Note: the PDK is modified. The flow below ran on ASAP7 with modified .lib files, in which the cells' delays, pin capacitances and power were randomly rescaled. The results are therefore not those of the original ASAP7. The other PDK files (.lef, .gds, wire RC) are unchanged.

## src/rtl/button_debounce_pkg.sv

```systemverilog
// btn_pkg: shared FSM state type and 25 MHz default timing for button debouncing
package btn_pkg;
    typedef enum logic [1:0] {
        REL_STABLE = 2'b00,
        REL_WAIT   = 2'b01,
        PRS_STABLE = 2'b10,
        PRS_WAIT   = 2'b11
    } btn_state_t;
    localparam int DEF_DEBOUNCE_CYCLES = 500000;
    localparam int DEF_LONG_CYCLES     = 25000000;
    function automatic logic is_pressed(input btn_state_t s);
        return s == PRS_STABLE || s == PRS_WAIT;
    endfunction
endpackage

```

## src/rtl/button_debounce_sync_2ff.sv

```systemverilog
// sync_2ff: 1-bit two-flop synchronizer with a caller-chosen reset level
module sync_2ff (
    input  logic i_clk,
    input  logic i_rst,
    input  logic i_rst_val,
    input  logic i_d,
    output logic o_q
);
    logic r_meta;
    logic r_q;
    always_ff @(posedge i_clk) begin
        if (i_rst) begin
            r_meta <= i_rst_val;
            r_q    <= i_rst_val;
        end else begin
            r_meta <= i_d;
            r_q    <= r_meta;
        end
    end
    assign o_q = r_q;
endmodule

```

## src/rtl/button_debounce.sv

```systemverilog
// button_debounce: debounced level, press/release pulses and optional long-press pulse
// Long-press detection is built only when BUTTON_DEBOUNCE_LONGPRESS_EN is defined.
module button_debounce
    import btn_pkg::*;
#(
    parameter int DEBOUNCE_CYCLES = DEF_DEBOUNCE_CYCLES,
    parameter int ACTIVE_LOW      = 1,
    parameter int LONG_CYCLES     = DEF_LONG_CYCLES
) (
    input  logic clk25,
    input  logic fpga_rst,
    input  logic btn_in,
    output logic btn_level,
    output logic btn_press,
    output logic btn_release,
    output logic btn_long
);
    localparam int   CW      = $clog2(DEBOUNCE_CYCLES);
    localparam logic REL_PIN = (ACTIVE_LOW != 0);
    if (DEBOUNCE_CYCLES < 2 || LONG_CYCLES <= DEBOUNCE_CYCLES) begin : g_param_err
        $error("button_debounce: illegal DEBOUNCE_CYCLES/LONG_CYCLES");
    end
    logic          w_sync;
    logic          w_raw;
    logic          w_lvl_nxt;
    btn_state_t    r_state;
    btn_state_t    w_state_nxt;
    logic [CW-1:0] r_cnt;
    logic [CW-1:0] w_cnt_nxt;
    logic          r_level;
    logic          r_press;
    logic          r_release;
    sync_2ff u_sync (
        .i_clk    (clk25),
        .i_rst    (fpga_rst),
        .i_rst_val(REL_PIN),
        .i_d      (btn_in),
        .o_q      (w_sync)
    );
    assign w_raw = w_sync ^ REL_PIN;
    // The counter only runs in the WAIT states and is zeroed on every transition.
    always_comb begin
        w_state_nxt = r_state;
        w_cnt_nxt   = '0;
        case (r_state)
            REL_STABLE: w_state_nxt = w_raw ? REL_WAIT : REL_STABLE;
            PRS_STABLE: w_state_nxt = w_raw ? PRS_STABLE : PRS_WAIT;
            REL_WAIT: begin
                w_state_nxt = !w_raw ? REL_STABLE : (r_cnt == CW'(DEBOUNCE_CYCLES - 1)) ? PRS_STABLE : REL_WAIT;
                w_cnt_nxt   = (w_state_nxt == REL_WAIT) ? r_cnt + CW'(1) : '0;
            end
            default: begin
                w_state_nxt = w_raw ? PRS_STABLE : (r_cnt == CW'(DEBOUNCE_CYCLES - 1)) ? REL_STABLE : PRS_WAIT;
                w_cnt_nxt   = (w_state_nxt == PRS_WAIT) ? r_cnt + CW'(1) : '0;
            end
        endcase
    end
    assign w_lvl_nxt = is_pressed(w_state_nxt);
    always_ff @(posedge clk25) begin
        if (fpga_rst) begin
            r_state   <= REL_STABLE;
            r_cnt     <= '0;
            r_level   <= 1'b0;
            r_press   <= 1'b0;
            r_release <= 1'b0;
        end else begin
            r_state   <= w_state_nxt;
            r_cnt     <= w_cnt_nxt;
            r_level   <= w_lvl_nxt;
            r_press   <= w_lvl_nxt & ~r_level;
            r_release <= ~w_lvl_nxt & r_level;
        end
    end
    assign btn_level   = r_level;
    assign btn_press   = r_press;
    assign btn_release = r_release;
`ifdef BUTTON_DEBOUNCE_LONGPRESS_EN
    localparam int HW = $clog2(LONG_CYCLES) + 1;
    logic [HW-1:0] r_hold;
    logic [HW-1:0] w_hold_nxt;
    logic          r_long;
    // Hold count equals the number of cycles since btn_press, saturating at LONG_CYCLES.
    assign w_hold_nxt = (w_lvl_nxt != r_level) ? '0 :
                        (r_level && r_hold != HW'(LONG_CYCLES)) ? r_hold + HW'(1) : r_hold;
    always_ff @(posedge clk25) begin
        if (fpga_rst) begin
            r_hold <= '0;
            r_long <= 1'b0;
        end else begin
            r_hold <= w_hold_nxt;
            r_long <= (w_hold_nxt == HW'(LONG_CYCLES)) && (r_hold != HW'(LONG_CYCLES));
        end
    end
    assign btn_long = r_long;
`else
    assign btn_long = 1'b0;
`endif
endmodule

```

## config.mk

```make
export PLATFORM = asap7
export DESIGN_NAME = button_debounce
export DESIGN_NICKNAME = d
export VERILOG_FILES = /design/src/rtl/button_debounce_pkg.sv /design/src/rtl/button_debounce_sync_2ff.sv /design/src/rtl/button_debounce.sv
export SDC_FILE = /design/constraint.sdc
export NUM_CORES = 1
export LEC_CHECK = 0
export BUFFER_PORTS_ARGS = -buffer_cell BUFx2_ASAP7_75t_R
export CELL_PAD_IN_SITES_DETAIL_PLACEMENT = 1
export CELL_PAD_IN_SITES_GLOBAL_PLACEMENT = 1
export CORE_ASPECT_RATIO = 1.75
export CORE_MARGIN = 1
export CORE_UTILIZATION = 49
export CORNER = TC
export CTS_BUF_LIST = BUFx8_ASAP7_75t_R
export CTS_CLUSTER_SIZE = 25
export DETAILED_ROUTE_END_ITERATION = 10
export PLACE_DENSITY_LB_ADDON = 0.1
export SYNTH_ARGS = -nofsm -noshare
export SYNTH_HDL_FRONTEND = slang
export SYNTH_SLANG_ARGS = --single-unit
export TC_NLDM_LIB_FILES = /design/modified/asap7sc7p5t_AO_RVT_TT_nldm_211120.lib /design/modified/asap7sc7p5t_INVBUF_RVT_TT_nldm_220122.lib /design/modified/asap7sc7p5t_OA_RVT_TT_nldm_211120.lib /design/modified/asap7sc7p5t_SIMPLE_RVT_TT_nldm_211120.lib /design/modified/asap7sc7p5t_SEQ_RVT_TT_nldm_220123.lib
```

## constraint.sdc

```tcl
# times in ps, capacitances in fF
create_clock -name clk25 -period 520 [get_ports clk25]
set_clock_uncertainty 15 [all_clocks]
set_input_delay 104 -clock clk25 [delete_from_list [all_inputs] [get_ports clk25]]
set_output_delay 104 -clock clk25 [all_outputs]
set_load 10 [all_outputs]
```

## asap7_excerpts/config.mk

```make
# Some lines of asap7/config.mk
# The design's config.mk overrides what is set with ?=.
export DONT_USE_CELLS          = *x1p*_ASAP7* *xp*_ASAP7*
export DONT_USE_CELLS          += SDF* ICG*
export IO_PLACER_H             ?= M4
export IO_PLACER_V             ?= M5
export MIN_ROUTING_LAYER       ?= M2
export MIN_CLK_ROUTING_LAYER   ?= M4
export MAX_ROUTING_LAYER       ?= M7
```

## asap7_excerpts/tech.lef

```lef
# Some lines of asap7/lef/asap7_tech_1x_201209.lef
LAYER M2
  TYPE ROUTING ;
  DIRECTION HORIZONTAL ;
  WIDTH 0.018 ;
  PITCH 0.045 0.036 ;
END M2
LAYER M3
  TYPE ROUTING ;
  DIRECTION VERTICAL ;
  PITCH 0.036 ;
  WIDTH 0.018 ;
END M3
LAYER M4
  TYPE ROUTING ;
  DIRECTION HORIZONTAL ;
  PITCH 0.048 ;
  WIDTH 0.024 ;
END M4
LAYER M5
  TYPE ROUTING ;
  DIRECTION VERTICAL ;
  PITCH 0.048 ;
  WIDTH 0.024 ;
END M5
LAYER M6
  TYPE ROUTING ;
  DIRECTION HORIZONTAL ;
  PITCH 0.064 ;
  WIDTH 0.032 ;
END M6
LAYER M7
  TYPE ROUTING ;
  DIRECTION VERTICAL ;
  PITCH 0.064 ;
  WIDTH 0.032 ;
  TYPE ROUTING ;
  DIRECTION VERTICAL ;
END M7
# Some lines of asap7/lef/asap7sc7p5t_28_R_1x_220121a.lef
SITE asap7sc7p5t
  CLASS CORE ;
  SIZE 0.054 BY 0.270 ;
END asap7sc7p5t
```

## asap7_excerpts/setRC.tcl

```tcl
# Some lines of asap7/setRC.tcl
# kohm/um and fF/um, for estimates until the routed wires are extracted.
set_layer_rc -layer M2 -resistance 4.62311E-02 -capacitance 1.84542E-01
set_layer_rc -layer M3 -resistance 3.63251E-02 -capacitance 1.53955E-01
set_layer_rc -layer M4 -resistance 2.03083E-02 -capacitance 1.89434E-01
set_layer_rc -layer M5 -resistance 1.93005E-02 -capacitance 1.71593E-01
set_layer_rc -layer M6 -resistance 1.18619E-02 -capacitance 1.76146E-01
set_layer_rc -layer M7 -resistance 1.25311E-02 -capacitance 1.47030E-01
set_wire_rc -signal -resistance 3.23151E-02 -capacitance 1.73323E-01
set_wire_rc -clock -resistance 5.13971E-02 -capacitance 1.44549E-01
```

## asap7_excerpts/modified/cells.lib

```liberty
/* Modified .lib (not the original ASAP7 values) */
/* An excerpt, not the whole library; the values are the modified ones that the flow read. Cells:
   for some kinds of gate, the type with the most total area after synthesis (run 1). Some cells of
   the worst setup path after synthesis (run 1) are included. Some of that path's arcs have their
   delay table, with only the index points near the path's slews and loads. Of an arc's conditions,
   only those that set its delay on the path are kept. Further tables are examples, with their first
   few index points only. All files have the units and conditions of the first. Everything else is
   left out. */
/* /design/modified/asap7sc7p5t_INVBUF_RVT_TT_nldm_220122.lib (modified) */
library (asap7sc7p5t_INVBUF_RVT_TT_nldm_211120) {
  delay_model : table_lookup;
  capacitive_load_unit (1,ff);
  leakage_power_unit : "1pW";
  time_unit : "1ps";
  voltage_unit : "1V";
  nom_voltage : 0.7;
  lu_table_template (delay_template_7x7_x1) {
    variable_1 : input_net_transition;
    variable_2 : total_output_net_capacitance;
  }
  cell (BUFx2_ASAP7_75t_R) {
    area : 0.0729;
    leakage_power () {
      value : 282.402;
    }
    pin (Y) {
      direction : output;
      function : "A";
    }
    pin (A) {
      direction : input;
      capacitance : 0.368653;
      rise_capacitance : 0.368653;
      fall_capacitance : 0.368619;
    }
  }
  cell (BUFx3_ASAP7_75t_R) {
    area : 0.08748;
    pin (Y) {
      direction : output;
      function : "A";
      timing () {
        related_pin : "A";
        timing_sense : positive_unate;
        timing_type : combinational;
        cell_fall (delay_template_7x7_x1) {
          index_1 ("10, 20, 40");
          index_2 ("2.88, 5.76");
          values ( \
            "20.9777, 24.8101", \
            "24.7211, 28.5323", \
            "31.1688, 35.1063" \
          );
        }
      }
    }
    pin (A) {
      direction : input;
      capacitance : 0.434417;
      rise_capacitance : 0.434417;
      fall_capacitance : 0.434401;
    }
  }
  cell (INVx1_ASAP7_75t_R) {
    area : 0.04374;
    leakage_power () {
      value : 73.1571;
    }
    pin (Y) {
      direction : output;
      function : "!A";
      timing () {
        related_pin : "A";
        timing_sense : negative_unate;
        timing_type : combinational;
        cell_rise (delay_template_7x7_x1) {
          index_1 ("5, 10");
          index_2 ("0.72, 1.44, 2.88");
          values ( \
            "8.15044, 11.6127, 18.3791", \
            "10.2652, 13.7068, 20.4292" \
          );
        }
      }
    }
    pin (A) {
      direction : input;
      capacitance : 0.52074;
      rise_capacitance : 0.52074;
      fall_capacitance : 0.520503;
    }
  }
}
/* /design/modified/asap7sc7p5t_OA_RVT_TT_nldm_211120.lib (modified) */
library (asap7sc7p5t_OA_RVT_TT_nldm_211120) {
  lu_table_template (delay_template_7x7_x1) {
    variable_1 : input_net_transition;
    variable_2 : total_output_net_capacitance;
  }
  cell (OAI21x1_ASAP7_75t_R) {
    area : 0.11664;
    leakage_power () {
      value : 277.368;
    }
    pin (Y) {
      direction : output;
      function : "(!A1 * !A2) + (!B)";
      timing () {
        related_pin : "A1";
        timing_sense : negative_unate;
        timing_type : combinational;
        cell_rise (delay_template_7x7_x1) {
          index_1 ("5, 10");
          index_2 ("0.72, 1.44, 2.88");
          values ( \
            "15.8073, 20.1675, 28.8209", \
            "18.1284, 22.5323, 31.2403" \
          );
        }
      }
    }
    pin (A1) {
      direction : input;
      capacitance : 0.823176;
      rise_capacitance : 0.823176;
      fall_capacitance : 0.811817;
    }
    pin (A2) {
      direction : input;
      capacitance : 0.704848;
      rise_capacitance : 0.704848;
      fall_capacitance : 0.704792;
    }
    pin (B) {
      direction : input;
      capacitance : 0.925511;
      rise_capacitance : 0.923927;
      fall_capacitance : 0.925511;
    }
  }
}
/* /design/modified/asap7sc7p5t_SIMPLE_RVT_TT_nldm_211120.lib (modified) */
library (asap7sc7p5t_SIMPLE_RVT_TT_nldm_211120) {
  lu_table_template (delay_template_7x7_x1) {
    variable_1 : input_net_transition;
    variable_2 : total_output_net_capacitance;
  }
  power_lut_template (power_template_7x7_x1) {
    variable_1 : input_transition_time;
    variable_2 : total_output_net_capacitance;
  }
  cell (AND2x4_ASAP7_75t_R) {
    area : 0.1458;
    pin (Y) {
      direction : output;
      function : "(A * B)";
      timing () {
        related_pin : "B";
        timing_sense : positive_unate;
        timing_type : combinational;
        cell_rise (delay_template_7x7_x1) {
          index_1 ("5, 10, 20");
          index_2 ("2.88, 5.76, 11.52");
          values ( \
            "19.0491, 22.7136, 29.1158", \
            "20.5825, 24.2343, 30.6413", \
            "23.8446, 27.4872, 33.8932" \
          );
        }
      }
    }
    pin (A) {
      direction : input;
      capacitance : 0.818256;
      rise_capacitance : 0.818256;
      fall_capacitance : 0.800112;
    }
    pin (B) {
      direction : input;
      capacitance : 0.789134;
      rise_capacitance : 0.78836;
      fall_capacitance : 0.789134;
    }
  }
  cell (AND3x1_ASAP7_75t_R) {
    area : 0.08748;
    leakage_power () {
      value : 213.611;
    }
    pin (Y) {
      direction : output;
      function : "(A * B * C)";
      internal_power () {
        related_pin : "C";
        rise_power (power_template_7x7_x1) {
          index_1 ("5, 10");
          index_2 ("0.72, 1.44");
          values ( \
            "0.0923038, 0.0963302", \
            "0.0892685, 0.0931104" \
          );
        }
      }
    }
    pin (A) {
      direction : input;
      capacitance : 0.471804;
      rise_capacitance : 0.471282;
      fall_capacitance : 0.471804;
    }
    pin (B) {
      direction : input;
      capacitance : 0.442412;
      rise_capacitance : 0.442412;
      fall_capacitance : 0.432881;
    }
    pin (C) {
      direction : input;
      capacitance : 0.441832;
      rise_capacitance : 0.441832;
      fall_capacitance : 0.431422;
    }
  }
  cell (NAND2x1_ASAP7_75t_R) {
    area : 0.08748;
    leakage_power () {
      value : 104.008;
    }
    pin (Y) {
      direction : output;
      function : "(!A) + (!B)";
      timing () {
        related_pin : "A";
        timing_sense : negative_unate;
        timing_type : combinational;
        cell_rise (delay_template_7x7_x1) {
          index_1 ("5, 10, 20");
          index_2 ("0.72, 1.44");
          values ( \
            "15.3581, 19.7451", \
            "17.8969, 22.4279", \
            "23.311, 27.7567" \
          );
        }
      }
      internal_power () {
        related_pin : "B";
        rise_power (power_template_7x7_x1) {
          index_1 ("5, 10, 20");
          index_2 ("0.72, 1.44");
          values ( \
            "0.211346, 0.219753", \
            "0.203031, 0.209618", \
            "0.194806, 0.199818" \
          );
        }
      }
    }
    pin (A) {
      direction : input;
      capacitance : 0.683226;
      rise_capacitance : 0.683226;
      fall_capacitance : 0.65824;
    }
    pin (B) {
      direction : input;
      capacitance : 0.683328;
      rise_capacitance : 0.682302;
      fall_capacitance : 0.683328;
    }
  }
  cell (NOR2x1_ASAP7_75t_R) {
    area : 0.08748;
    leakage_power () {
      value : 182.179;
    }
    pin (Y) {
      direction : output;
      function : "(!A * !B)";
      timing () {
        related_pin : "A";
        timing_sense : negative_unate;
        timing_type : combinational;
        cell_rise (delay_template_7x7_x1) {
          index_1 ("5, 10, 20");
          index_2 ("0.72, 1.44, 2.88");
          values ( \
            "11.6802, 15.211, 22.1669", \
            "13.5724, 17.1312, 24.1233", \
            "16.5768, 20.5368, 27.5664" \
          );
        }
      }
    }
    pin (A) {
      direction : input;
      capacitance : 0.851156;
      rise_capacitance : 0.819182;
      fall_capacitance : 0.851156;
    }
    pin (B) {
      direction : input;
      capacitance : 0.864603;
      rise_capacitance : 0.864603;
      fall_capacitance : 0.862503;
    }
  }
  cell (OR3x1_ASAP7_75t_R) {
    area : 0.08748;
    leakage_power () {
      value : 130.398;
    }
    pin (Y) {
      direction : output;
      function : "(A) + (B) + (C)";
    }
    pin (A) {
      direction : input;
      capacitance : 0.425886;
      rise_capacitance : 0.425886;
      fall_capacitance : 0.424377;
    }
    pin (B) {
      direction : input;
      capacitance : 0.398205;
      rise_capacitance : 0.390055;
      fall_capacitance : 0.398205;
    }
    pin (C) {
      direction : input;
      capacitance : 0.398411;
      rise_capacitance : 0.389501;
      fall_capacitance : 0.398411;
    }
  }
  cell (OR5x1_ASAP7_75t_R) {
    area : 0.11664;
    pin (Y) {
      direction : output;
      function : "(A) + (B) + (C) + (D) + (E)";
      timing () {
        related_pin : "A";
        timing_sense : positive_unate;
        timing_type : combinational;
        cell_fall (delay_template_7x7_x1) {
          index_1 ("40, 80");
          index_2 ("0.72, 1.44");
          values ( \
            "52.2748, 57.3477", \
            "62.7301, 68.1154" \
          );
        }
      }
    }
    pin (A) {
      direction : input;
      capacitance : 0.371996;
      rise_capacitance : 0.371996;
      fall_capacitance : 0.371014;
    }
    pin (B) {
      direction : input;
      capacitance : 0.33816;
      rise_capacitance : 0.329872;
      fall_capacitance : 0.33816;
    }
    pin (C) {
      direction : input;
      capacitance : 0.336964;
      rise_capacitance : 0.328439;
      fall_capacitance : 0.336964;
    }
    pin (D) {
      direction : input;
      capacitance : 0.337418;
      rise_capacitance : 0.32907;
      fall_capacitance : 0.337418;
    }
    pin (E) {
      direction : input;
      capacitance : 0.36428;
      rise_capacitance : 0.355326;
      fall_capacitance : 0.36428;
    }
  }
  cell (TIELOx1_ASAP7_75t_R) {
    area : 0.04374;
    leakage_power () {
      value : 1.85426;
    }
    pin (L) {
      direction : output;
      function : "0";
    }
  }
  cell (XOR2x2_ASAP7_75t_R) {
    area : 0.16038;
    leakage_power () {
      value : 272.796;
    }
    pin (Y) {
      direction : output;
      function : "(A * !B) + (!A * B)";
      timing () {
        related_pin : "B";
        timing_sense : negative_unate;
        timing_type : combinational;
        when : "A";
        cell_rise (delay_template_7x7_x1) {
          index_1 ("20, 40");
          index_2 ("1.44, 2.88, 5.76");
          values ( \
            "58.4961, 64.3707, 74.46", \
            "67.6043, 73.581, 83.6637" \
          );
        }
      }
    }
    pin (A) {
      direction : input;
      capacitance : 0.819545;
      rise_capacitance : 0.746841;
      fall_capacitance : 0.819545;
    }
    pin (B) {
      direction : input;
      capacitance : 0.865108;
      rise_capacitance : 0.865108;
      fall_capacitance : 0.85826;
    }
  }
}
/* /design/modified/asap7sc7p5t_SEQ_RVT_TT_nldm_220123.lib (modified) */
library (asap7sc7p5t_SEQ_RVT_TT_nldm_220123) {
  lu_table_template (delay_template_7x7) {
    variable_1 : input_net_transition;
    variable_2 : total_output_net_capacitance;
  }
  power_lut_template (passive_power_template_7x1) {
    variable_1 : input_transition_time;
  }
  cell (DFFHQNx1_ASAP7_75t_R) {
    area : 0.2916;
    leakage_power () {
      value : 365.282;
    }
    pin (QN) {
      direction : output;
      function : "IQN";
      timing () {
        related_pin : "CLK";
        timing_sense : non_unate;
        timing_type : rising_edge;
        cell_fall (delay_template_7x7) {
          index_1 ("5, 10");
          index_2 ("1.44, 2.88, 5.76");
          values ( \
            "87.0821, 101.385, 122.758", \
            "90.0704, 104.375, 125.749" \
          );
        }
      }
    }
    pin (CLK) {
      direction : input;
      capacitance : 0.417768;
      rise_capacitance : 0.417531;
      fall_capacitance : 0.417768;
      internal_power () {
        when : "(!D * !QN)";
        fall_power (passive_power_template_7x1) {
          index_1 ("5, 10");
          values ( \
            "0.418901, 0.416396" \
          );
        }
      }
    }
    pin (D) {
      direction : input;
      capacitance : 0.491763;
      rise_capacitance : 0.491763;
      fall_capacitance : 0.489021;
    }
    ff (IQN,IQNN) {
      clocked_on : "CLK";
      next_state : "!D";
    }
  }
}
```

# results with the modified .lib
---- Word-level counts from Yosys, hierarchy flattened ----
Cells that the tools add are included.
word-level totals
  register bits after elaboration ......... 26
  bits of input ports ..................... 3
  output and inout port bits .............. 4
  word-level logic and storage cells ...... 32
operators by class
  add/subtract/negate cells ............... 1
  equality and inequality tests ........... 7
  muxes and demuxes ....................... 10
  bitwise operators ....................... 4
  reductions and logical operators ........ 3
operator list
  cell                   number
  $mux 19                2
  $pmux 19 s2            1
  $add 19x1->19 const B  1
  $eq 19x19->1 const B   1
  $eq 2x2->1 const B     4
  $mux 2                 4
  $pmux 2 s3             1
  $eq 2x1->1 const B     2
  $and 1x1->1            2
  $logic_not 2->1        1
  $mux 1                 2
  $not 1->1              2
  $reduce_or 2->1        1
  $logic_or 1x1->1       1

---- Logic depth before layout (Yosys ltp) ----
Gate-level depths: netlist (run 1).
  depth after elaboration ................. 8
  depth in mapped cells ................... 7
  depth with buffers taken out ............ 5

---- By module ----
A second synthesis (run 1) with hierarchy kept.
second synthesis, totals
  cells, all modules ...................... 119
  area total of the unflattened synthesis .. 15.542 sq um
modules (own cells, without submodules)
  module           instances  cells an instance  area an instance (sq um)  seq. area each (sq um)
  button_debounce  1          111                14.478                    6.707
  sync_2ff         1          8                  1.064                     0.583

---- Worst setup path before layout (run 1) ----
No wires, ideal clock.
  path type ............................... register to register
  from .................................... reg r_cnt[0]
  to ...................................... reg r_cnt[18]
  setup time .............................. 25.3 ps
  arrival time ............................ 369.5 ps
  required time ........................... 479.7 ps
  path slack .............................. 110.2 ps
  cell stages (with the launch flop) ...... 8
  path buffers ............................ 2
  period minus slack after synthesis ...... 409.8 ps
  cell sequence ........................... DFFHQNx1 -> OR5x1 -> BUFx3 -> OR4x1 -> BUFx3 -> OR4x1 -> XOR2x2 -> AND2x4
between the ends
  cells in the longest elaborated chain, start to end .. 6
  elaborated cells between the ends (all ways) .. 11
  classes of those cells .................. 1 x add/sub; 3 x eq/ne; 7 x mux
ends and longest elaborated chain
  element                                                                line                   RTL
  start, declared                                                        button_debounce.sv:28  logic [CW-1:0] r_cnt;
  start signal, assigned                                                 button_debounce.sv:68  r_cnt <= w_cnt_nxt;
  parallel branches: the longest is 5 deep, another holds $add 19x1->19  --
  $pmux 19 s2 *                                                          button_debounce.sv:45  case (r_state)
Every way passes the cells marked *.
A chain may end at the register's enable or synchronous reset.

---- Worst setup path in the final report (run 1) ----
Same ends and word-level chain as after synthesis.

---- The excerpt's cells in the synthesized netlist (run 1) ----
instances and area
  library cell                  number  area (sq um)
  DFFHQNx1                      25      7.290
  AND3x1                        20      1.750
  NAND2x1                       10      0.875
  OR3x1                         10      0.875
  XOR2x2                        5       0.802
  OAI21x1                       5       0.583
  INVx1                         10      0.437
  OR5x1                         3       0.350
  BUFx2                         4       0.292
  BUFx3                         2       0.175
  NOR2x1                        2       0.175
  AND2x4                        1       0.146
  TIELOx1                       1       0.044
  types not in the excerpt (5)  17      1.750
  total                         115     15.542

---- Slew, load and delay along the worst setup path after synthesis (run 1) ----
No wires, ideal clock.
start of the path
  path type ............................... register to register
  clock arrival at the launching flip-flop .. 0.0 ps
arc by arc
  library cell  pins       transitions   input slew (ps)  fanout  load (fF)  cell delay (ps)  arrival at the output (ps)
  DFFHQNx1      CLK -> QN  rise -> fall  0.0              5       2.90       98.5             98.5
  OR5x1         A -> Y     fall -> fall  60.4             1       0.43       55.5             154.1
  BUFx3         A -> Y     fall -> fall  16.8             7       3.42       24.2             178.3
  OR4x1         D -> Y     fall -> fall  12.8             1       0.43       42.4             220.7
  BUFx3         A -> Y     fall -> fall  14.9             8       4.34       24.7             245.5
  OR4x1         C -> Y     fall -> fall  14.8             2       1.29       47.8             293.3
  XOR2x2        B -> Y     fall -> rise  21.9             1       0.79       56.7             350.0
  AND2x4        B -> Y     rise -> rise  16.0             1       0.49       19.5             369.5
at the end point
  arrival time ............................ 369.5 ps
  required time ........................... 479.7 ps
  path slack .............................. 110.2 ps

# results with the modified .lib
==> load_flow_metrics.sql, run 1 <==
INSERT INTO impl_metrics (metric_group, metric, value, unit) VALUES
('setup_path', 'cp_slowest_cell', 'DFFHQNx1_ASAP7_75t_R', ''),
('grt', 'grt_pass1_vias', '960', ''),
('outcome', 'run_status', 'finished, final reports clean', ''),
('clock_network', 'htree_num_levels', '1', ''),
('clock_network', 'cts-root-buf', 'BUFx8_ASAP7_75t_R', ''),
('power_and_ir_drop', 'seq_power_share', '54.2', '%'),
('setup_path', 'end_kind', 'flip-flop', ''),
('power_and_ir_drop', 'power.static_leakage', '24.01', 'nW'),
('synthesis', 'total_number_of_yosys_warnings', '1', ''),
('die', 'dieHeight', '9.450', 'µm'),
('power_and_ir_drop', 'p_switching', '0.01617', 'mW'),
('setup_path', 'worstSetupStartpointType', 'flip-flop', ''),
('sta', 'tightest_slew', '80.69', 'ps'),
('synthesis', 'syn_area', '15.54', 'µm²'),
('clock_network', 'cts-root-to-sink-buffers', '2', ''),
('power_and_ir_drop', 'sw_frac_of_total', '20.91', '%'),
('detailed_routing', 'detailroute.wirelength.m3', '129', 'µm'),
('grt', 'grt_max_degree', '14', ''),
('synthesis', 'yosysSeqAreaShare', '46.90', '%'),
('layout', 'layout-area-overhead-vs-synth', '13.14', '%'),
('sta', 'drv_slew', '0', ''),
('clock_network', 'post_cts_resized', '0', ''),
('run', 'total_of_max_cap_violations', '0', ''),
('power_and_ir_drop', 'combPwrFrac', '1.9', '%'),
('layout', 'layout_common_cells', 'DFFHQNx1_ASAP7_75t_R, AND3x1_ASAP7_75t_R, INVx1_ASAP7_75t_R, NAND2x1_ASAP7_75t_R, OR3x1_ASAP7_75t_R', ''),
('power_and_ir_drop', 'power.clock.fraction', '43.9', '%'),
('detailed_routing', 'dr_total_vias', '913', ''),
('setup_path', 'required', '534', 'ps'),
('layout', 'diodes', '0', ''),
('sta', 'setup_tns', '0', 'ps'),
('layout', 'final_nets', '122', ''),
('clock_network', 'post_cts_hold_buffer_count', '0', ''),
('die', 'initial_utilization', '50.62', '%'),
('grt', 'first_pass_grt_wire_length', '389', 'µm'),
('die', 'io_pins', '7', ''),
('detailed_routing', 'vias_per_cell', '5.308', ''),
('die', 'fp.coreArea', '30.71', 'µm²'),
('synthesis', 'yosysTopAreaCell', 'DFFHQNx1_ASAP7_75t_R', ''),
('detailed_routing', 'drt_pass1_iterations', '2', ''),
('setup_path', 'cp_max_fo', '8', ''),
('detailed_routing', 'remaining_drc_errors', '0', ''),
('setup_path', 'critical-path-top-delay-family', 'simple AND/OR/NAND/NOR gates', ''),
('clock_network', 'post-cts-setup-buffer-count', '0', ''),
('synthesis', 'synth_area_leaders', 'DFFHQNx1_ASAP7_75t_R, AND3x1_ASAP7_75t_R, NAND2x1_ASAP7_75t_R', ''),
('layout', 'fin_cells', '172', ''),
('die', 'fp.dieW', '6.257', 'µm'),
('setup_path', 'crit_path_cell_trace', 'OR5x1 -> OR4x1 -> OR4x1 -> XOR2x2 -> AND2x4', ''),
('sta', 'fin_hold_ws', '59.40', 'ps'),
('die', 'floorplan.die_area', '59.13', 'µm²'),
('layout', 'utilization', '57.27', '%'),
('power_and_ir_drop', 'cellInternalPower', '0.06117', 'mW'),
('synthesis', 'syn-num-nets', '118', ''),
('sta', 'rsz0062_at_grt', 'false', ''),
('setup_path', 'crit_buf_inv', '0', ''),
('placement', 'placed_area', '17.01', 'µm²'),
('layout', 'final_design_area_no_fill', '17.58', 'µm²'),
('sta', 'final.setup.worst_slack', '89.52', 'ps'),
('detailed_routing', 'drt-initial-drc-count', '27', ''),
('detailed_routing', 'wl_m2', '83', 'µm'),
('power_and_ir_drop', 'finalPower', '0.07736', 'mW'),
('detailed_routing', 'avgRoutedWirePerCell', '1.308', 'µm'),
('detailed_routing', 'totalWireLength', '225', 'µm'),
('detailed_routing', 'ant_nets', '0', ''),
('placement', 'half_perimeter_wire_length_after_detailed_placement', '177.7', 'µm'),
('clock_network', 'cts_inserted_buffers', '3', ''),
('synthesis', 'synth.lib_cells_used.distinct', '18', ''),
('sta', 'timing.final.setup_violations', '0', ''),
('synthesis', 'netlist.area_leader.share', '46.90', '%'),
('grt', 'grt_usage', '5.319', '%'),
('clock_network', 'clock_latency', '46', 'ps'),
('die', 'floorplan.rows', '27', '');
-- cell families after synthesis --
family                    count (synthesis)  share of synthesized area [%]
AOI/OAI and AO/OA                         6                          4.409
xor gates and xnor gates                  7                          7.223
buffers and inverters                    16                          5.816
DFF                                      25                          46.90
other                                     1                         0.2814
and+or+nand+nor                          60                          35.37
-- sequential cells by signal, indices dropped and copies added (netlist names) --
signal	count
u_sync.r_meta	1
btn_press	1
r_cnt	19
r_state	2
u_sync.o_q	1
btn_release	1
-- final timing paths --
check	slack [ps]	cells past startpoint	endpoint	startpoint
worst max-delay path	90	5	r_cnt[18]	r_cnt[0]
worst min-delay path	59	2	u_sync.r_meta	btn_in
worst max register to register	90	5	r_cnt[18]	r_cnt[0]
worst min register to register	64	1	u_sync.o_q	u_sync.r_meta
-- cells in the mapped netlist --
master,n
OR5x1_ASAP7_75t_R,3
OR4x1_ASAP7_75t_R,7
AND2x4_ASAP7_75t_R,1
BUFx2_ASAP7_75t_R,4
AND2x2_ASAP7_75t_R,4
TIELOx1_ASAP7_75t_R,1
XNOR2x2_ASAP7_75t_R,2
OA21x2_ASAP7_75t_R,1
OR2x2_ASAP7_75t_R,3
AND3x1_ASAP7_75t_R,20
OAI21x1_ASAP7_75t_R,5
OR3x1_ASAP7_75t_R,10
NOR2x1_ASAP7_75t_R,2
INVx1_ASAP7_75t_R,10
NAND2x1_ASAP7_75t_R,10
DFFHQNx1_ASAP7_75t_R,25
BUFx3_ASAP7_75t_R,2
XOR2x2_ASAP7_75t_R,5
-- layout make-up --
class	count	area, µm²
Fill cell	229	13.12
Multi-Input combinational cell	73	7.305
Sequential cell	25	7.290
Tap cell	54	1.575
Clock buffer	3	0.5249
Inverter	10	0.4374
Timing Repair Buffer	5	0.3645
Clock inverter	1	0.04374
Tie cell	1	0.04374
-- layer usage --
layer	GRT usage (%)	up-vias	part of all wire (%)
M5	2.214	0	2.2
M2	9.797	492	37
M1	-	391	-
M6	0	0	0
M7	0	-	0
M3	12.19	22	57
M4	1.148	8	2.7
-- power groups by stage --
stage / Sequential (mW) / Clock [mW] / Combinational, mW
after global placement: 0.0434 / 0 / 0.00141
final: 0.0420 / 0.0340 / 0.00144
after CTS: 0.0420 / 0.0343 / 0.00143
after detailed placement: 0.0434 / 0 / 0.00143
after global routing: 0.0419 / 0.0363 / 0.00148
after floorplan: 0.0433 / 0 / 0.00130
(Power assumes the default switching activity.)
==> inputs of run 2 (changes only) <==
--- a/config.mk
+++ b/config.mk
@@ -5,12 +5,13 @@
 export SDC_FILE = /design/constraint.sdc
 export NUM_CORES = 1
 export LEC_CHECK = 0
+export ABC_AREA = 1
 export BUFFER_PORTS_ARGS = -buffer_cell BUFx2_ASAP7_75t_R
 export CELL_PAD_IN_SITES_DETAIL_PLACEMENT = 1
 export CELL_PAD_IN_SITES_GLOBAL_PLACEMENT = 1
 export CORE_ASPECT_RATIO = 1.75
 export CORE_MARGIN = 1
-export CORE_UTILIZATION = 49
+export CORE_UTILIZATION = 50
 export CORNER = TC
 export CTS_BUF_LIST = BUFx8_ASAP7_75t_R
 export CTS_CLUSTER_SIZE = 25
==> constraint.sdc (replaced) <==
# times in ps, capacitances in fF
create_clock -name clk25 -period 430 [get_ports clk25]
set_clock_uncertainty 15 [all_clocks]
set_input_delay 86 -clock clk25 [delete_from_list [all_inputs] [get_ports clk25]]
set_output_delay 86 -clock clk25 [all_outputs]
set_load 10 [all_outputs]
# results with the modified .lib
==> run 2 against run 1 <==
Sequential share of layout area fell by 11 points. Worst hold slack got worse by 24 ps. Fmax up 24%. Power rose by 22%. Core utilization rose by 0.76 points. Synthesized cell count grew 42%.
==> load_flow_metrics.sql, run 2 <==
INSERT INTO impl_metrics (metric_group, metric, value, unit) VALUES
('synthesis', 'synthesis.instances', '163', ''),
('clock_network', 'cts-root-to-sink-buffers', '2', ''),
('synthesis', 'synth.lib_cells_used.distinct', '28', ''),
('layout', 'most_common_cell_after_layout_fill_and_taps_aside', 'DFFHQNx1_ASAP7_75t_R', ''),
('layout', 'multi_input_comb_area', '12.13', 'µm²'),
('detailed_routing', 'avgRoutedWirePerCell', '1.500', 'µm'),
('clock_network', 'post-cts-setup-buffer-count', '0', ''),
('synthesis', 'syn-num-nets', '166', ''),
('clock_network', 'htree_num_levels', '1', ''),
('clock_network', 'post_cts_hold_buffer_count', '0', ''),
('clock_network', 'cts_inserted_buffers', '3', ''),
('die', 'fp.coreArea', '40.68', 'µm²'),
('synthesis', 'yosysSeqAreaShare', '34.48', '%'),
('hold_path', 'hold_critical_path_depth', '3', ''),
('layout', 'register_area', '7.290', 'µm²'),
('grt', 'grt_usage', '6.260', '%'),
('clock_network', 'clock_latency', '46', 'ps'),
('sta', 'setup_tns', '0', 'ps'),
('sta', 'post-route-min-period', '348.1', 'ps'),
('grt', 'globalRoute.totalOverflow', '0', ''),
('outcome', 'run_status', 'finished, final reports clean', ''),
('grt', 'grt_pass1_vias', '1309', ''),
('setup_path', 'cp-endpoint', 'r_cnt[18]', ''),
('synthesis', 'syn_area', '21.14', 'µm²'),
('setup_path', 'end_kind', 'flip-flop', ''),
('setup_path', 'setup.reg_to_reg.worst_slack', '82', 'ps'),
('synthesis', 'synth.ff_latch_count', '25', ''),
('sta', 'timing.final.setup_violations', '0', ''),
('die', 'floorplan.die_area', '73.31', 'µm²'),
('synthesis', 'synth_ff_type', 'DFFHQNx1_ASAP7_75t_R', ''),
('layout', 'final_nets', '174', ''),
('sta', 'final_hold_violating_endpoints', '0', ''),
('die', 'io_pins', '7', ''),
('setup_path', 'worstSetupStartpointType', 'flip-flop', ''),
('synthesis', 'asyncSetResetFlopFracSynth', '0', '%'),
('layout', 'fillers', '295', ''),
('setup_path', 'worst_r2r_path_depth', '8', ''),
('detailed_routing', 'dr_total_vias', '1209', ''),
('placement', 'preCtsSetupSlack', '80.53', 'ps'),
('synthesis', 'synth_common_cells', 'DFFHQNx1_ASAP7_75t_R, INVx1_ASAP7_75t_R, AND3x1_ASAP7_75t_R, NOR2x1_ASAP7_75t_R, NAND2x1_ASAP7_75t_R', ''),
('sta', 'rsz0062_at_grt', 'false', ''),
('placement', 'half_perimeter_wire_length_after_detailed_placement', '288.3', 'µm'),
('detailed_routing', 'ant_nets', '0', ''),
('clock_network', 'clock-sinks', '25', ''),
('sta', 'fin_hold_ws', '35.50', 'ps'),
('sta', 'final.setup.worst_slack', '81.91', 'ps'),
('setup_path', 'endpoint_of_the_worst_slack_reg_to_reg_timing_path', 'r_cnt[18]', ''),
('sta', 'slew-limit-headroom', '72.33', '%'),
('layout', 'layout-area-overhead-vs-synth', '11.66', '%'),
('layout', 'regMostFlops', 'r_cnt', ''),
('power_and_ir_drop', 'peakVddDrop', '0.002099', 'V'),
('layout', 'largest_register_ff_count', '19', ''),
('synthesis', 'post-synth-top-count-cell', 'DFFHQNx1_ASAP7_75t_R', ''),
('detailed_routing', 'remaining_drc_errors', '0', ''),
('placement', 'globalplace.congestion', '0.4839', ''),
('synthesis', 'netlist.area_leader.share', '34.48', '%'),
('die', 'initial_utilization', '51.97', '%'),
('sta', 'tightest_slew', '88.54', 'ps'),
('synthesis', 'synth_area_leaders', 'DFFHQNx1_ASAP7_75t_R, AND3x1_ASAP7_75t_R, NOR2x1_ASAP7_75t_R', ''),
('placement', 'numPortBuffers', '5', ''),
('power_and_ir_drop', 'power.static_leakage', '35.33', 'nW'),
('layout', 'layout_common_cells', 'DFFHQNx1_ASAP7_75t_R, INVx1_ASAP7_75t_R, AND3x1_ASAP7_75t_R, NOR2x1_ASAP7_75t_R, NAND2x1_ASAP7_75t_R', ''),
('synthesis', 'total_number_of_yosys_warnings', '1', ''),
('clock_network', 'clk_pin_slew_worst_paths', '16', 'ps'),
('hold_path', 'hold_class', 'in -> reg', ''),
('sta', 'drv_slew', '0', ''),
('detailed_routing', 'drt_pass1_iterations', '2', ''),
('detailed_routing', 'totalWireLength', '348', 'µm'),
('setup_path', 'critical_path.startpoint', 'r_cnt[12]', ''),
('setup_path', 'cp_max_fo', '11', ''),
('clock_network', 'post_cts_resized', '0', ''),
('detailed_routing', 'vias_per_cell', '5.211', ''),
('clock_network', 'cts-root-buf', 'BUFx8_ASAP7_75t_R', ''),
('die', 'fp.dieW', '6.915', 'µm'),
('grt', 'first_pass_grt_wire_length', '579', 'µm'),
('setup_path', 'required', '439', 'ps'),
('placement', 'placed_area', '23.04', 'µm²'),
('layout', 'diodes', '0', ''),
('synthesis', 'post_synthesis_mean_instance_area', '0.1297', 'µm²'),
('die', 'floorplan.rows', '31', ''),
('setup_path', 'worst_ep_arrival_time', '357', 'ps'),
('clock_network', 'cts_tree', 'built', ''),
('run', 'total_of_max_cap_violations', '0', ''),
('layout', 'final_design_area_no_fill', '23.61', 'µm²'),
('setup_path', 'reg_to_reg_startpoint', 'r_cnt[12]', ''),
('detailed_routing', 'drt-initial-drc-count', '11', ''),
('synthesis', 'yosysTopAreaCell', 'DFFHQNx1_ASAP7_75t_R', ''),
('setup_path', 'worst_setup_path_type', 'reg -> reg', ''),
('power_and_ir_drop', 'pwr_density_cell', '3993', 'nW/µm²'),
('die', 'dieHeight', '10.60', 'µm'),
('layout', 'post_route_cells_drive_above_1_share', '29.41', '%'),
('grt', 'grt_max_degree', '14', ''),
('sta', 'min_period_over_period', '80.95', '%'),
('sta', 'fmax', '2873', 'MHz'),
('layout', 'utilization', '58.03', '%'),
('layout', 'top_regs', 'r_cnt (19), r_state (2)', '');
run 2: cell count changes after synthesis, moves of 3 or more:
cell and delta:
AND2x2_ASAP7_75t_R +6, AOI21x1_ASAP7_75t_R +3, AND4x1_ASAP7_75t_R +8, NOR3x1_ASAP7_75t_R +3
OR3x1_ASAP7_75t_R -10, OR5x1_ASAP7_75t_R -3, NOR2x2_ASAP7_75t_R +9, NAND2x1_ASAP7_75t_R +3
OAI21x1_ASAP7_75t_R -3, NOR3x2_ASAP7_75t_R +4, OR4x1_ASAP7_75t_R -7, NOR2x1_ASAP7_75t_R +17
INVx1_ASAP7_75t_R +12, BUFx2_ASAP7_75t_R -3
run 2: through the flow:
stage,std cells,total power [mW]
2_1_floorplan,163,0.05395
3_3_place_gp,228,0.05431
3_5_place_dp,228,0.05434
4_1_cts,232,0.09471
5_1_grt,232,0.09664
6_report,232,0.09425
run 2: cell type report:
type	instances	share of cell area, %
inverter	26	5.312
sequential	25	30.88
clock inverter	1	0.1853
tap	62	7.659
tie	1	0.1853
timing repair buffer	6	2.162
clock buffer	3	2.224
multi-input combinational	108	51.39
run 2: critical path: stages, from the launching register on:
cell	delay [ps]
DFFHQNx1_ASAP7_75t_R	119
INVx4_ASAP7_75t_R	26
NOR2x2_ASAP7_75t_R	17
NAND2x2_ASAP7_75t_R	25
NOR2x1_ASAP7_75t_R	19
NAND2x1_ASAP7_75t_R	26
OAI21x1_ASAP7_75t_R	19
BUFx6f_ASAP7_75t_R	32
NOR3x1_ASAP7_75t_R	23
run 2: power by group:
| part | total (mW) | internal (mW) | switching [mW] |
|---|---|---|---|
| logic | 0.00192 | 0.000568 | 0.00133 |
| registers | 0.0507 | 0.0505 | 0.000164 |
| clock network | 0.0417 | 0.0228 | 0.0188 |
| total | 0.0943 | 0.0739 | 0.0203 |
run 2: how the worst min path moves through the flow:
stage,start,to,slack [ps]
2_1_floorplan,u_sync.r_meta,u_sync.o_q,62
3_3_place_gp,u_sync.r_meta,u_sync.o_q,62
3_5_place_dp,u_sync.r_meta,u_sync.o_q,63
4_1_cts,btn_in,u_sync.r_meta,35
5_1_grt,btn_in,u_sync.r_meta,37
6_report,btn_in,u_sync.r_meta,35
run 2: cells by family after synthesis:
group,synth area share (%)
flops,34.48
compound gates,3.586
xor+xnor,5.379
buf+inv,7.931
simple gates,48.41
other cells,0.2069
run 2: per-layer routing:
| layer | GRT usage, % | up-vias | wire length [µm] |
|---|---|---|---|
| M1 | - | 518 | - |
| M2 | 10.13 | 654 | 112 |
| M3 | 16.43 | 29 | 219 |
| M4 | 1.224 | 8 | 9 |
| M5 | 1.765 | 0 | 6 |
| M6 | 0 | 0 | 0 |
| M7 | 0 | - | 0 |
==> inputs of run 3 (changes only) <==
==> constraint.sdc (replaced) <==
# times in ps, capacitances in fF
create_clock -name clk25 -period 340 [get_ports clk25]
set_clock_uncertainty 15 [all_clocks]
set_input_delay 68 -clock clk25 [delete_from_list [all_inputs] [get_ports clk25]]
set_output_delay 68 -clock clk25 [all_outputs]
set_load 10 [all_outputs]
# results with the modified .lib
==> run 3 against run 2 <==
Global-route usage is 0.52 points higher. Non-clock buffer count rose by 14. Worst setup slack worse by 74 ps. Power increased by 27%. Clock-buffer cell count is the same. Critical path depth shrank 1. Die area is the same. Register-to-register slack lost 74 ps. Critical path type unchanged. Highest routed layer unchanged.
==> load_flow_metrics.sql, run 3 (synthesized netlist as in run 2, its figures left out) <==
INSERT INTO impl_metrics (metric_group, metric, value, unit) VALUES
('detailed_routing', 'dr_total_vias', '1268', ''),
('power_and_ir_drop', 'sw_frac_of_total', '22.03', '%'),
('hold_path', 'hold_class', 'in -> reg', ''),
('layout', 'final_design_area_no_fill', '25.65', 'µm²'),
('power_and_ir_drop', 'seq_power_share', '53.4', '%'),
('die', 'dieHeight', '10.60', 'µm'),
('sta', 'rsz0062_at_grt', 'false', ''),
('die', 'fp.coreArea', '40.68', 'µm²'),
('detailed_routing', 'ant_nets', '0', ''),
('die', 'floorplan.die_area', '73.31', 'µm²'),
('setup_path', 'required', '361', 'ps'),
('clock_network', 'clk_pin_slew_worst_paths', '17', 'ps'),
('grt', 'first_pass_grt_wire_length', '624', 'µm'),
('power_and_ir_drop', 'cellInternalPower', '0.09348', 'mW'),
('placement', 'numPortBuffers', '5', ''),
('setup_path', 'critical_path.startpoint', 'r_cnt[5]', ''),
('die', 'io_pins', '7', ''),
('setup_path', 'worst_ep_arrival_time', '353', 'ps'),
('clock_network', 'clock-sinks', '25', ''),
('layout', 'largest_register_ff_count', '19', ''),
('run', 'total_of_max_cap_violations', '0', ''),
('detailed_routing', 'totalWireLength', '361', 'µm'),
('sta', 'final.setup.worst_slack', '8.154', 'ps'),
('detailed_routing', 'wl_m2', '117', 'µm'),
('layout', 'top_regs', 'r_cnt (19), r_state (2)', ''),
('grt', 'grt_usage', '6.780', '%'),
('layout', 'layout_common_cells', 'DFFHQNx1_ASAP7_75t_R, INVx1_ASAP7_75t_R, AND3x1_ASAP7_75t_R, NOR2x1_ASAP7_75t_R, BUFx6f_ASAP7_75t_R', ''),
('grt', 'globalRoute.totalOverflow', '0', ''),
('clock_network', 'post-cts-setup-buffer-count', '0', ''),
('clock_network', 'cts_inserted_buffers', '3', ''),
('placement', 'preCtsSetupSlack', '9.108', 'ps'),
('detailed_routing', 'remaining_drc_errors', '0', ''),
('power_and_ir_drop', 'power.static_leakage', '47.29', 'nW'),
('setup_path', 'cp_max_fo', '5', ''),
('detailed_routing', 'vias_per_cell', '5.154', ''),
('sta', 'fmax', '3013', 'MHz'),
('power_and_ir_drop', 'p_switching', '0.02642', 'mW'),
('detailed_routing', 'detailroute.wirelength.m3', '224', 'µm'),
('outcome', 'run_status', 'finished, final reports clean', ''),
('detailed_routing', 'drt-initial-drc-count', '21', ''),
('placement', 'globalplace.congestion', '0.4970', ''),
('power_and_ir_drop', 'peakVddDrop', '0.002527', 'V'),
('power_and_ir_drop', 'power.clock.fraction', '44.6', '%'),
('grt', 'grt_pass1_vias', '1405', ''),
('sta', 'tightest_slew', '87.73', 'ps'),
('power_and_ir_drop', 'pwr_density_cell', '4677', 'nW/µm²'),
('detailed_routing', 'avgRoutedWirePerCell', '1.467', 'µm'),
('die', 'floorplan.rows', '31', ''),
('sta', 'fin_hold_ws', '16.33', 'ps'),
('grt', 'grt_max_degree', '14', ''),
('sta', 'min_period_over_period', '97.60', '%'),
('sta', 'final_hold_violating_endpoints', '0', ''),
('hold_path', 'worst_hold_startpoint', 'fpga_rst', ''),
('sta', 'setup_tns', '0', 'ps'),
('sta', 'drv_slew', '0', ''),
('clock_network', 'cts_tree', 'built', ''),
('layout', 'regMostFlops', 'r_cnt', ''),
('die', 'initial_utilization', '51.97', '%'),
('layout', 'diodes', '0', ''),
('sta', 'post-route-min-period', '331.8', 'ps'),
('detailed_routing', 'drt_pass1_iterations', '3', ''),
('placement', 'placed_area', '25.08', 'µm²'),
('power_and_ir_drop', 'combPwrFrac', '2.1', '%'),
('layout', 'post_route_cells_drive_above_1_share', '34.78', '%'),
('setup_path', 'worst_setup_path_type', 'reg -> reg', ''),
('setup_path', 'reg_to_reg_startpoint', 'r_cnt[5]', ''),
('clock_network', 'cts-root-buf', 'BUFx8_ASAP7_75t_R', ''),
('clock_network', 'clock_latency', '46', 'ps'),
('layout', 'final_nets', '188', ''),
('clock_network', 'htree_num_levels', '1', ''),
('setup_path', 'worstSetupStartpointType', 'flip-flop', ''),
('detailed_routing', 'wl_m4', '10', 'µm'),
('sta', 'slew-limit-headroom', '72.58', '%'),
('sta', 'timing.final.setup_violations', '0', ''),
('layout', 'most_common_cell_after_layout_fill_and_taps_aside', 'DFFHQNx1_ASAP7_75t_R', ''),
('placement', 'half_perimeter_wire_length_after_detailed_placement', '309.1', 'µm'),
('power_and_ir_drop', 'finalPower', '0.1199', 'mW'),
('clock_network', 'post_cts_hold_buffer_count', '0', ''),
('setup_path', 'end_kind', 'flip-flop', ''),
('clock_network', 'cts-root-to-sink-buffers', '2', ''),
('clock_network', 'post_cts_resized', '0', ''),
('layout', 'layout-area-overhead-vs-synth', '21.31', '%'),
('die', 'fp.dieW', '6.915', 'µm');
[run 3: cell count changes in the layout (fill, tap and decap cells not counted)]
cell | previous run | this run
BUFx6f_ASAP7_75t_R | 1 | 15
[run 3: area by class of cell]
class,count,area [µm²]
Clock buffer,3,0.5249
Clock inverter,1,0.04374
Fill cell,311,15.03
Inverter,26,1.254
Multi-Input combinational cell,108,12.13
Sequential cell,25,7.290
Tap cell,62,1.808
Tie cell,1,0.04374
Timing Repair Buffer,20,2.552
[run 3: per-stage QoR]
stage	util, %	cells
after CTS	63.05	246
after global routing	63.05	246
after global placement	61.65	242
after floorplan	-	163
final	63.05	246
after detailed placement	61.65	242
[run 3: worst paths after layout]
path / slack, ps / cells past startpoint / endpoint
setup / recovery: 8 / 7 / r_cnt[18]
hold / removal: 16 / 2 / r_state[1]
setup reg to reg: 8 / 7 / r_cnt[18]
hold reg to reg: 63 / 1 / u_sync.o_q
[run 3: power by group through the flow]
| stage | clock (mW) | sequential (mW) | combinational, mW |
|---|---|---|---|
| after floorplan | 0 | 0.0663 | 0.00197 |
| after global placement | 0 | 0.0663 | 0.00243 |
| after detailed placement | 0 | 0.0663 | 0.00247 |
| after CTS | 0.0544 | 0.0641 | 0.00248 |
| after global routing | 0.0574 | 0.0639 | 0.00259 |
| final | 0.0534 | 0.0640 | 0.00246 |
[run 3: routing by layer]
| layer | share of wire [%] | track usage [%] | vias to the layer above |
|---|---|---|---|
| M1 | - | - | 547 |
| M2 | 32 | 11.52 | 686 |
| M3 | 62 | 17.40 | 28 |
| M4 | 2.8 | 1.057 | 7 |
| M5 | 2.5 | 2.107 | 0 |
| M6 | 0 | 0 | 0 |
| M7 | 0 | 0 | - |
[run 3: critical path, cell delays in order, from the launching register on]
cell	delay, ps
DFFHQNx1_ASAP7_75t_R	106
BUFx6f_ASAP7_75t_R	31
NOR2x1_ASAP7_75t_R	16
AND2x2_ASAP7_75t_R	29
AND4x1_ASAP7_75t_R	51
BUFx6f_ASAP7_75t_R	28
AND3x1_ASAP7_75t_R	27
NOR3x1_ASAP7_75t_R	17
